**config.mk**
```make
export PLATFORM = ihp-sg13g2
export DESIGN_NAME = iir_y_requant
export DESIGN_NICKNAME = d
export VERILOG_FILES = /design/src/rtl/iir_y_requant.sv
export SDC_FILE = /design/constraint.sdc
export NUM_CORES = 1
export LEC_CHECK = 0
export BUFFER_PORTS_ARGS = -buffer_cell sg13g2_buf_2
export CAP_MARGIN = 20
export CORE_AREA = 24 24 127 155
export DETAILED_ROUTE_END_ITERATION = 7
export DIE_AREA = 0 0 151 179
export PLACE_DENSITY = 0.9
export SLEW_MARGIN = 25
export SYNTH_ARGS = -nofsm -noshare
export SYNTH_HDL_FRONTEND = slang
export SYNTH_SLANG_ARGS = --single-unit
```
**constraint.sdc**
```tcl
create_clock -name clk -period 1.34 [get_ports clk]
set_clock_uncertainty 0.05 [all_clocks]
set_input_delay 0.201 -clock clk [delete_from_list [all_inputs] [get_ports clk]]
set_output_delay 0.201 -clock clk [all_outputs]
set_load 0.02 [all_outputs]
```
**src/rtl/iir_y_requant.sv**
```systemverilog
// Purpose : requantize the IIR adder-tree sum S[3,23] to y[n] S[1,15] (round half-up, saturate),
//           hold the y[n-1]/y[n-2] feedback taps and count saturation events.
// Latency : 2 cycles input accept -> out_valid; 1 sample/cycle. Backpressure: both stages stall on out_valid && !out_ready.
module iir_y_requant #(
    parameter int IN_INT   = 3,
    parameter int IN_FRAC  = 23,
    parameter int OUT_INT  = 1,
    parameter int OUT_FRAC = 15,
    parameter int CNT_W    = 8
) (
    input  logic                          clk,
    input  logic                          rst,
    input  logic [IN_INT+IN_FRAC:0]       in_data,
    input  logic                          in_valid,
    output logic                          in_ready,
    output logic [OUT_INT+OUT_FRAC:0]     out_data,
    output logic                          out_valid,
    input  logic                          out_ready,
    output logic [OUT_INT+OUT_FRAC:0]     y_d1,
    output logic [OUT_INT+OUT_FRAC:0]     y_d2,
    output logic                          ovf_flag,
    output logic [CNT_W-1:0]              ovf_cnt,
    input  logic                          ovf_clr
);

    localparam int IN_W  = IN_INT + IN_FRAC + 1;
    localparam int OUT_W = OUT_INT + OUT_FRAC + 1;
    // Number of fractional bits dropped by the requantization.
    localparam int D     = IN_FRAC - OUT_FRAC;
    // Width of the rounded value: (IN_W+1)-bit sum shifted right by D.
    // Always at least OUT_W+1, so the saturation test has a guard bit.
    localparam int RW    = IN_W + 1 - D;

    localparam logic [OUT_W-1:0] SAT_MAX = {1'b0, {(OUT_W-1){1'b1}}};
    localparam logic [OUT_W-1:0] SAT_MIN = {1'b1, {(OUT_W-1){1'b0}}};
    localparam logic [CNT_W-1:0] CNT_ONE = {{(CNT_W-1){1'b0}}, 1'b1};
    localparam logic [CNT_W-1:0] CNT_MAX = {CNT_W{1'b1}};

    // Stage 1 (rounded value) registers
    logic              s1_valid_q, s1_valid_d;
    logic [RW-1:0]     s1_r_q,     s1_r_d;

    // Stage 2 (saturated output) registers
    logic              out_valid_q, out_valid_d;
    logic [OUT_W-1:0]  out_data_q,  out_data_d;
    logic              sat_event_q, sat_event_d;

    // Feedback taps
    logic [OUT_W-1:0]  y_d1_q, y_d1_d;
    logic [OUT_W-1:0]  y_d2_q, y_d2_d;

    // Overflow monitor
    logic              ovf_flag_q, ovf_flag_d;
    logic [CNT_W-1:0]  ovf_cnt_q,  ovf_cnt_d;

    // Combinational helpers
    logic              adv;
    logic              xfer_out;
    logic [IN_W:0]     rnd_one;
    logic [IN_W:0]     rnd_sum;
    logic [RW-1:0]     r_rnd;
    logic              rnd_frac_unused;
    logic              pos_ovf;
    logic              neg_ovf;
    logic [OUT_W-1:0]  sat_val;

    // The whole pipe moves together: it advances whenever the output slot is empty or being drained.
    assign adv      = ~out_valid_q | out_ready;
    assign xfer_out = out_valid_q & out_ready;

    // Round half-up: sign-extend by one bit so adding the half-LSB can never wrap, then drop D bits.
    always_comb begin
        rnd_one        = '0;
        rnd_one[D-1]   = 1'b1;
        rnd_sum        = {in_data[IN_W-1], in_data} + rnd_one;
    end

    assign r_rnd           = rnd_sum[IN_W:D];
    // The discarded fraction bits only matter through the carry they produce.
    assign rnd_frac_unused = ^rnd_sum[D-1:0];

    // Saturate: the rounded value fits S[OUT_INT,OUT_FRAC] only if all bits above the output sign agree with it.
    always_comb begin
        pos_ovf = ~s1_r_q[RW-1] &  (|s1_r_q[RW-2:OUT_W-1]);
        neg_ovf =  s1_r_q[RW-1] & ~(&s1_r_q[RW-2:OUT_W-1]);
        sat_val = s1_r_q[OUT_W-1:0];
        if (pos_ovf) begin
            sat_val = SAT_MAX;
        end else if (neg_ovf) begin
            sat_val = SAT_MIN;
        end
    end

    // Next-state for pipeline, feedback taps and overflow monitor.
    always_comb begin
        s1_valid_d  = s1_valid_q;
        s1_r_d      = s1_r_q;
        out_valid_d = out_valid_q;
        out_data_d  = out_data_q;
        sat_event_d = sat_event_q;
        y_d1_d      = y_d1_q;
        y_d2_d      = y_d2_q;
        ovf_flag_d  = ovf_flag_q;
        ovf_cnt_d   = ovf_cnt_q;

        if (adv) begin
            s1_valid_d  = in_valid;
            s1_r_d      = r_rnd;
            out_valid_d = s1_valid_q;
            out_data_d  = sat_val;
            sat_event_d = s1_valid_q & (pos_ovf | neg_ovf);
        end

        // Taps shift only when y[n] actually leaves the stage, so stalls never skew the recursion.
        if (xfer_out) begin
            y_d2_d = y_d1_q;
            y_d1_d = out_data_q;
        end

        // Events are counted at output transfer so a stalled sample is counted exactly once; clear wins.
        if (ovf_clr) begin
            ovf_flag_d = 1'b0;
            ovf_cnt_d  = '0;
        end else if (xfer_out && sat_event_q) begin
            ovf_flag_d = 1'b1;
            if (ovf_cnt_q != CNT_MAX) begin
                ovf_cnt_d = ovf_cnt_q + CNT_ONE;
            end
        end
    end

    // State registers with synchronous reset; reset discards anything in flight.
    always_ff @(posedge clk) begin
        if (rst) begin
            s1_valid_q  <= 1'b0;
            s1_r_q      <= '0;
            out_valid_q <= 1'b0;
            out_data_q  <= '0;
            sat_event_q <= 1'b0;
            y_d1_q      <= '0;
            y_d2_q      <= '0;
            ovf_flag_q  <= 1'b0;
            ovf_cnt_q   <= '0;
        end else begin
            s1_valid_q  <= s1_valid_d;
            s1_r_q      <= s1_r_d;
            out_valid_q <= out_valid_d;
            out_data_q  <= out_data_d;
            sat_event_q <= sat_event_d;
            y_d1_q      <= y_d1_d;
            y_d2_q      <= y_d2_d;
            ovf_flag_q  <= ovf_flag_d;
            ovf_cnt_q   <= ovf_cnt_d;
        end
    end

    assign in_ready  = adv;
    assign out_data  = out_data_q;
    assign out_valid = out_valid_q;
    assign y_d1      = y_d1_q;
    assign y_d2      = y_d2_q;
    assign ovf_flag  = ovf_flag_q;
    assign ovf_cnt   = ovf_cnt_q;

endmodule
```
==> flow_summary.toml, run 1 <==
[placement]
place_ws_ns = -0.0950
place_area_sq_um = 8480
numPortBuffers = 86
post-dp-hpwl_mm = 11.3
place_congestion = 0.516

[setup_path]
path_max_fanout = 7
cp-end-kind = "output port"
r2r_start = "ovf_cnt[3]"
reg2reg_slack_ns = 0.22
crit_start = "out_valid"
cp-start-kind = "register"
crit_arrival_ns = 0.94
cp_slowest_stage_delay_ns = 0.18
critPathRequiredTime_ns = 1.09
worstSetupPathType = "reg2out"
cp_cell_sequence = "nor2b_2, inv_4, buf_4, buf_2"
critPathSlowestCell = "dfrbpq_1"

[route]
vias = 3330
wl_metal2_mm = 8.02
drc = 0
wl_per_cell_um = 22.0
ant_nets = 0
drtPass1Iterations = 4
wl_mm = 13.9
wl_metal3_mm = 5.38
via_per_inst = 5.27
wl_metal4_um = 498
drt_iter0_drc = 199

[power_and_ir_drop]
power_uw = 5440
p_leak_uw = 0.311
max-vdd-ir-drop_mv = 10.4
powerDensity_nw_per_um2 = 605

[timing]
drv_fanout = 1
tightest_slew_ns = 0.277
hold_violations = 0
fin_crit_ns = 1.19
rsz0062_at_grt = "false"
max-slew-margin-rel = 0.890
finalMaxSlewViolations = 0
finalWorstSetupSlack_ns = 0.152
max_freq_mhz = 842
setup_viol = 0
finalCritPeriodShare = 0.887

[floorplan]
dieArea_sq_um = 27000
die_width_um = 151
num_rows = 34
coreArea_sq_um = 13200
die_h_um = 179
nWellTaps = 0
ios = 94
initial_core_util = 0.522

[global_routing]
gr-usage-metal3 = 0.0974
use_metal2 = 0.207
grt_start_max_net_pins = 17
grt_use_total = 0.0735
grt_pass1_vias = 3402
grt_pass1_wl_mm = 22.1
grt-ovfl-total = 0
busiest_layer = "Metal2"
antenna_found_initial = 0
metal4_usage = 0.00240

[run_status]
violations = "max-fanout violations"
status = "finished with violations"

[final_layout]
finalNetCount = 653
syn_to_final_growth_pct = 30.5
final_cell_mix = "97 x nand2_1, 87 x buf_2, 83 x dfrbpq_1, 83 x tiehi, 71 x a21oi_1"
final_common_cell = "nand2_1"
final_util = 0.681
layout-drive-gt1-share = 0.177
final_area_sq_um = 8990
fillers = 640
antenna_cells = 0

[clocking]
clkSinkCount = 83
cts-htree-levels = 4
clk-insertion-delay-late_ns = 0.33
cts_buffers = 17
root_buffer = "buf_4"
cts_buffer_depth = 2
cts_tree = "done"
clk_pin_slew_ns = 0.03

[logic_synthesis]
synthesis.area_sq_um = 6890
syn_inst = 405
yosysWarnings = 1
avgSynthCellArea_sq_um = 17.0
synth_cell_types = 26
synth_top_area_share = 0.590
synthTopCellsByArea = "dfrbpq_1 59%, nand2_1 10%, a21oi_1 9.4%"
yosys.area.top_type = "dfrbpq_1"
synth-seq-area-share = 0.590
ys_ff_latch = 83

[job]
drv_cap = 0

[min_path]
min_path_type = "in2reg"
hold_start = "in_data[20]"
routing by layer:
layer | vias to the layer above | part of all wire
Metal1 | 1798 | -
Metal2 | 1457 | 0.58
Metal3 | 75 | 0.39
Metal4 | 0 | 0.036
Metal5 | - | 0
cell usage after synthesis:
cell,n
nand4_1,8
inv_1,7
o21ai_1,32
nor4_2,1
xnor2_1,8
dfrbpq_1,83
buf_2,1
tiehi,1
a221oi_1,1
and4_1,2
a21oi_1,71
nor2_1,25
and2_1,4
nor2b_1,1
inv_4,1
xor2_1,13
buf_1,21
mux2_1,1
nand3_1,11
or3_2,1
buf_4,2
a22oi_1,1
nor3_1,10
or2_1,1
nand2b_1,1
nand2_1,97
worst paths after layout:
check | end | cells after the start
worst max-delay path | in_ready | 4
worst min-delay path | s1_r_q[12] | 3
worst max register to register | ovf_cnt[0] | 5
worst min register to register | ovf_flag | 2
layout make-up:
type	instances	area, sq um	share of cell area
timing repair buffer	139	1230	0.137
multi-input combinational	289	2580	0.287
inverter	8	49.0	0.00545
clock inverter	13	70.8	0.00787
sequential	83	4070	0.452
clock buffer	17	392	0.0436
tie	83	602	0.0670
through the flow:
| stage | hold slack, ns | std cells | TNS, ns |
|---|---|---|---|
| 3_5_place_dp | 0.227 | 599 | -0.117 |
| 2_1_floorplan | 0.223 | 487 | 0 |
| 6_report | 0.0466 | 632 | 0 |
| 4_1_cts | 0.0293 | 632 | 0 |
| 5_1_grt | 0.0342 | 632 | 0 |
| 3_3_place_gp | 0.226 | 599 | 0 |
logic make-up after synthesis:
logic type                Yosys count  synth area share
and+or+nand+nor                   162             0.188
DFF                                83             0.590
AOI/OAI and AO/OA                 105             0.139
muxes                               1           0.00263
xor gates and xnor gates           21            0.0443
buffers and inverters              32            0.0348
other                               1           0.00105
state kept, by name, indices dropped and copies added (netlist names):
name,count
ovf_cnt,8
y_d2,17
sat_event_q,1
y_d1,17
s1_valid_q,1
s1_r_q,20
ovf_flag,1
out_valid,1
out_data,17
worst max-delay path, delay by kind of cell, from the launching register on:
family        cells  cell delay (ns)
flops             1             0.18
buf+inv           3             0.25
simple gates      1             0.18
what timing repair did:
item / 4_1_cts / 5_1_grt
hold endpoints to repair: 4 / 0
setup buffers: 0 / 0
resized for setup: 0 / 1
hold buffers: 3 / 0
endpoints found under the setup margin: 0 / 1
report_power, final:
group          internal [uW]  total, uW  switching (uW)
logic                    129        350             221
clock network            929       1570             641
registers               3470       3510            47.1
Power figures use the tool's default switching activity.
==> run 2, diff against run 1 <==
--- a/config.mk
+++ b/config.mk
@@ -7,9 +7,9 @@
 export LEC_CHECK = 0
 export BUFFER_PORTS_ARGS = -buffer_cell sg13g2_buf_2
 export CAP_MARGIN = 20
-export CORE_AREA = 24 24 127 155
+export CORE_AREA = 24 24 129 152
 export DETAILED_ROUTE_END_ITERATION = 7
-export DIE_AREA = 0 0 151 179
+export DIE_AREA = 0 0 153 176
 export PLACE_DENSITY = 0.9
 export SLEW_MARGIN = 25
 export SYNTH_ARGS = -nofsm -noshare
==> run 2 against run 1 <==
The run still ends with max-fanout violations unresolved. Worst setup slack worse by 0.044 ns. Clock power barely moved. Largest power group unchanged. Sequential share of layout area up 0.18 points. Combinational power about the same. Register-to-register slack lost 0.02 ns. Sequential power barely moved. Die area down 0.37%. Largest cell class unchanged. Critical path depth unchanged. Routed wire length is 0.30% higher. Power about the same. Critical path type unchanged. Sequential cell count did not move. First-iteration DRC count grew 18%.
==> flow_summary.toml, run 2 (same netlist as run 1, synthesis figures left out) <==
[run_status]
status = "finished with violations"
violations = "max-fanout violations"

[timing]
setup_viol = 0
max-slew-margin-rel = 0.885
finalMaxSlewViolations = 0
finalWorstSetupSlack_ns = 0.108
finalCritPeriodShare = 0.919
drv_fanout = 1
fin_crit_ns = 1.23
hold_violations = 0
tightest_slew_ns = 0.289
max_freq_mhz = 812
rsz0062_at_grt = "false"

[route]
wl_mm = 13.9
drtPass1Iterations = 4
ant_nets = 0
drc = 0
vias = 3369
via_per_inst = 5.37
wl_per_cell_um = 22.2
drt_iter0_drc = 235

[job]
drv_cap = 0

[setup_path]
cp-start-kind = "register"
crit_arrival_ns = 0.98
path_max_fanout = 8
cp-end-kind = "output port"
critPathRequiredTime_ns = 1.09
worstSetupPathType = "reg2out"

[clocking]
cts_tree = "done"
clk-insertion-delay-late_ns = 0.33
root_buffer = "buf_4"
clkSinkCount = 83
cts_buffer_depth = 2
clk_pin_slew_ns = 0.03
cts-htree-levels = 4
cts_buffers = 17

[placement]
numPortBuffers = 86
post-dp-hpwl_mm = 11.3
place_congestion = 0.554
place_ws_ns = -0.0521

[global_routing]
grt_pass1_wl_mm = 21.9
grt_use_total = 0.0718
grt_pass1_vias = 3315
antenna_found_initial = 0
grt_start_max_net_pins = 17
grt-ovfl-total = 0

[floorplan]
dieArea_sq_um = 26900
die_width_um = 153
initial_core_util = 0.528
coreArea_sq_um = 13100
ios = 94
nWellTaps = 0
num_rows = 33
die_h_um = 176

[final_layout]
fillers = 641
finalNetCount = 648
syn_to_final_growth_pct = 30.1
antenna_cells = 0
seq_area_sq_um = 4070
final_common_cell = "nand2_1"
top_register = "s1_r_q"
layout-drive-gt1-share = 0.183
multi_input_area_sq_um = 2580
final_cell_mix = "97 x nand2_1, 89 x buf_2, 83 x tiehi, 82 x dfrbpq_1, 71 x a21oi_1"
largest_reg_flops = 20

[power_and_ir_drop]
max-vdd-ir-drop_mv = 10.4
power_uw = 5430
p_leak_uw = 0.304
powerDensity_nw_per_um2 = 606

[min_path]
min_path_type = "in2reg"
[run 2: path summary, 6_finish.rpt]
check | startpoint | endpoint | slack [ns] | cells after the start
worst max-delay path | out_valid | in_ready | 0.11 | 4
worst min-delay path | in_data[20] | s1_r_q[12] | 0.05 | 3
worst max register to register | out_valid | out_data[3] | 0.20 | 6
worst min register to register | ovf_flag | ovf_flag | 0.24 | 2
[run 2: area by class of cell]
type | instances | area share
inverters | 8 | 0.00547
tie cells | 83 | 0.0672
multi-input cells | 289 | 0.288
flip-flops and latches | 83 | 0.454
clock inverters | 13 | 0.00790
clock buffers | 17 | 0.0437
repair buffers | 134 | 0.134
[run 2: timing repair]
action | 4_1_cts | 5_1_grt
endpoints found under the hold margin | 2 | 0
hold buffers | 2 | 0
setup endpoints to repair | 1 | 1
setup buffers | 1 | 1
resized for setup | 1 | 1
[run 2: stage by stage]
step,util,hold WS (ns),setup TNS [ns],area [sq um],cells
final,0.686,0.0470,0,8960,627
after global routing,0.686,0.0392,0,8960,627
after floorplan,-,0.223,0,7480,487
after detailed placement,0.647,0.232,-0.0521,8450,594
after CTS,0.686,0.0309,0,8950,626
after global placement,0.647,0.225,0,8450,594
[run 2: layer usage]
metal | share of wire | global-route usage | vias up | routed length [um]
Metal5 | 0.00057 | 0 | - | 8
Metal4 | 0.026 | 0 | 2 | 361
Metal3 | 0.38 | 0.0933 | 86 | 5310
Metal2 | 0.59 | 0.208 | 1506 | 8250
Metal1 | - | - | 1775 | -
[run 2: power breakdown]
group	internal [uW]	switching [uW]
clock	929	636
combinational	127	221
sequential	3470	48.1
total	4520	906
[run 2: worst max-delay path, stage by stage (launching register included)]
cell	delay, ns
dfrbpq_2	0.20
nor2b_2	0.16
inv_4	0.06
buf_2	0.11
buf_2	0.11
==> run 3, diff against run 2 <==
==> constraint.sdc (replaced) <==
create_clock -name clk -period 1.34 [get_ports clk]
set_clock_uncertainty 0.05 [all_clocks]
set_input_delay 0.134 -clock clk [delete_from_list [all_inputs] [get_ports clk]]
set_output_delay 0.134 -clock clk [all_outputs]
set_load 0.02 [all_outputs]
==> run 3 against run 2 <==
The flow still finishes with violations (max-fanout violations). Via count is essentially flat. Count of clock-buffer cells in the layout is the same. First-iteration DRC count shrank 1.7%. Power grew 0.50%. Combinational power grew 4%. Critical path type unchanged. Largest cell class unchanged.
==> flow_summary.toml, run 3 (same netlist as run 1, synthesis figures left out) <==
[clocking]
cts_buffer_depth = 2
root_buffer = "buf_4"
cts-htree-levels = 4
clk-insertion-delay-late_ns = 0.33
clk_pin_slew_ns = 0.03
clkSinkCount = 83
cts_tree = "done"
cts_buffers = 17

[floorplan]
coreArea_sq_um = 13100
ios = 94
dieArea_sq_um = 26900
initial_core_util = 0.528
die_h_um = 176
die_width_um = 153
num_rows = 33
nWellTaps = 0

[timing]
rsz0062_at_grt = "false"
finalMaxSlewViolations = 0
fin_crit_ns = 1.26
finalWorstSetupSlack_ns = 0.0826
max-slew-margin-rel = 0.885
finalCritPeriodShare = 0.938
setup_viol = 0
tightest_slew_ns = 0.288
max_freq_mhz = 795
whs_ns = 0.0173
hold_violations = 0
drv_fanout = 1
final.setup.tns_ns = 0

[job]
drv_cap = 0

[setup_path]
cp_cell_sequence = "nor2b_2, buf_1, inv_4, buf_2, buf_2"
path_max_fanout = 7
path_common_cell = "buf_2"
crit_start = "out_valid"
r2r_start = "out_valid"
crit_family = "buffers and inverters"
crit_arrival_ns = 1.07
critPathSlowestCell = "dfrbpq_1"
cp-end-kind = "output port"
crit_buf_inv = 4
critPathRequiredTime_ns = 1.16
worstSetupPathType = "reg2out"
cp-start-kind = "register"
cp_slowest_stage_delay_ns = 0.22

[placement]
post-dp-hpwl_mm = 11.3
place_congestion = 0.553
place_inst = 591
numPortBuffers = 86
place_ws_ns = -0.0183

[power_and_ir_drop]
power.switching_uw = 922
p_sw_frac = 0.169
max-vdd-ir-drop_mv = 5.43
p_comb_frac = 0.067
power_frac_clock = 0.289
p_seq_frac = 0.644
powerDensity_nw_per_um2 = 602
p_leak_uw = 0.301
intPower_uw = 4530

[route]
wl_metal4_um = 251
wl_metal3_mm = 5.40
drc = 0
drtPass1Iterations = 4
wl_mm = 14.2
wl_metal2_mm = 8.50
vias = 3367
ant_nets = 0
wl_per_cell_um = 22.4
via_per_inst = 5.32
drt_iter0_drc = 231

[global_routing]
grt_start_max_net_pins = 17
grt_pass1_wl_mm = 21.9
grt_pass1_vias = 3293
grt-ovfl-total = 0
antenna_found_initial = 0
grt_use_total = 0.0724

[final_layout]
multi_input_area_sq_um = 2580
final_cell_mix = "97 x nand2_1, 95 x buf_2, 83 x dfrbpq_1, 83 x tiehi, 71 x a21oi_1"
largest_reg_flops = 20
finalNetCount = 654
finalNonFillerCells = 633
fillers = 626
final_common_cell = "nand2_1"
seq_area_sq_um = 4070
layout-drive-gt1-share = 0.185
top_register = "s1_r_q"
syn_to_final_growth_pct = 31.6
antenna_cells = 0

[min_path]
min_path_type = "in2reg"
hold_start = "in_data[7]"

[run_status]
violations = "max-fanout violations"
status = "finished with violations"
==> run 3: worst min-delay path: stages <==
cell and delay [ns]:
buf_2 0.08, xor2_1 0.06, nor2_1 0.05, nor3_1 0.04
==> run 3: routing by layer <==
metal / global-route usage / part of all wire / vias up
Metal1: - / - / 1799
Metal2: 0.209 / 0.60 / 1511
Metal3: 0.0947 / 0.38 / 57
Metal4: 0 / 0.018 / 0
Metal5: 0 / 0 / -
==> run 3: timing repair <==
item                                    CTS  global route
pin swaps                                 0             1
setup buffers                             0             1
endpoints found under the setup margin    1             2
endpoints found under the hold margin    10             1
hold buffers                             10             1
resized for setup                         1             1
==> run 3: cell type report <==
| cell class | instances | area share |
|---|---|---|
| clock inverters | 13 | 0.00781 |
| flip-flops and latches | 83 | 0.449 |
| tie cells | 83 | 0.0665 |
| inverters | 8 | 0.00541 |
| multi-input cells | 289 | 0.284 |
| repair buffers | 140 | 0.144 |
| clock buffers | 17 | 0.0432 |
==> run 3: stage by stage <==
step,total power (uW),utilization,cell area (sq um)
after floorplan,3730,-,7480
after global placement,3870,0.644,8410
after detailed placement,3890,0.644,8410
after CTS,5480,0.692,9040
after global routing,5640,0.694,9060
final,5460,0.694,9060
==> run 3: path summary, 6_finish.rpt <==
check | end | slack, ns | cells past startpoint
setup reg to reg | s1_r_q[7] | 0.18 | 7
setup / recovery | in_ready | 0.08 | 5
hold / removal | s1_r_q[0] | 0.02 | 4
hold reg to reg | y_d2[6] | 0.25 | 2
==> run 3: power by group through the flow <==
stage / Combinational, uW / Sequential [uW] / Clock, uW
after detailed placement: 335 / 3550 / 0
after CTS: 356 / 3520 / 1610
final: 363 / 3520 / 1580
after floorplan: 162 / 3570 / 0
after global routing: 403 / 3520 / 1720
after global placement: 323 / 3550 / 0
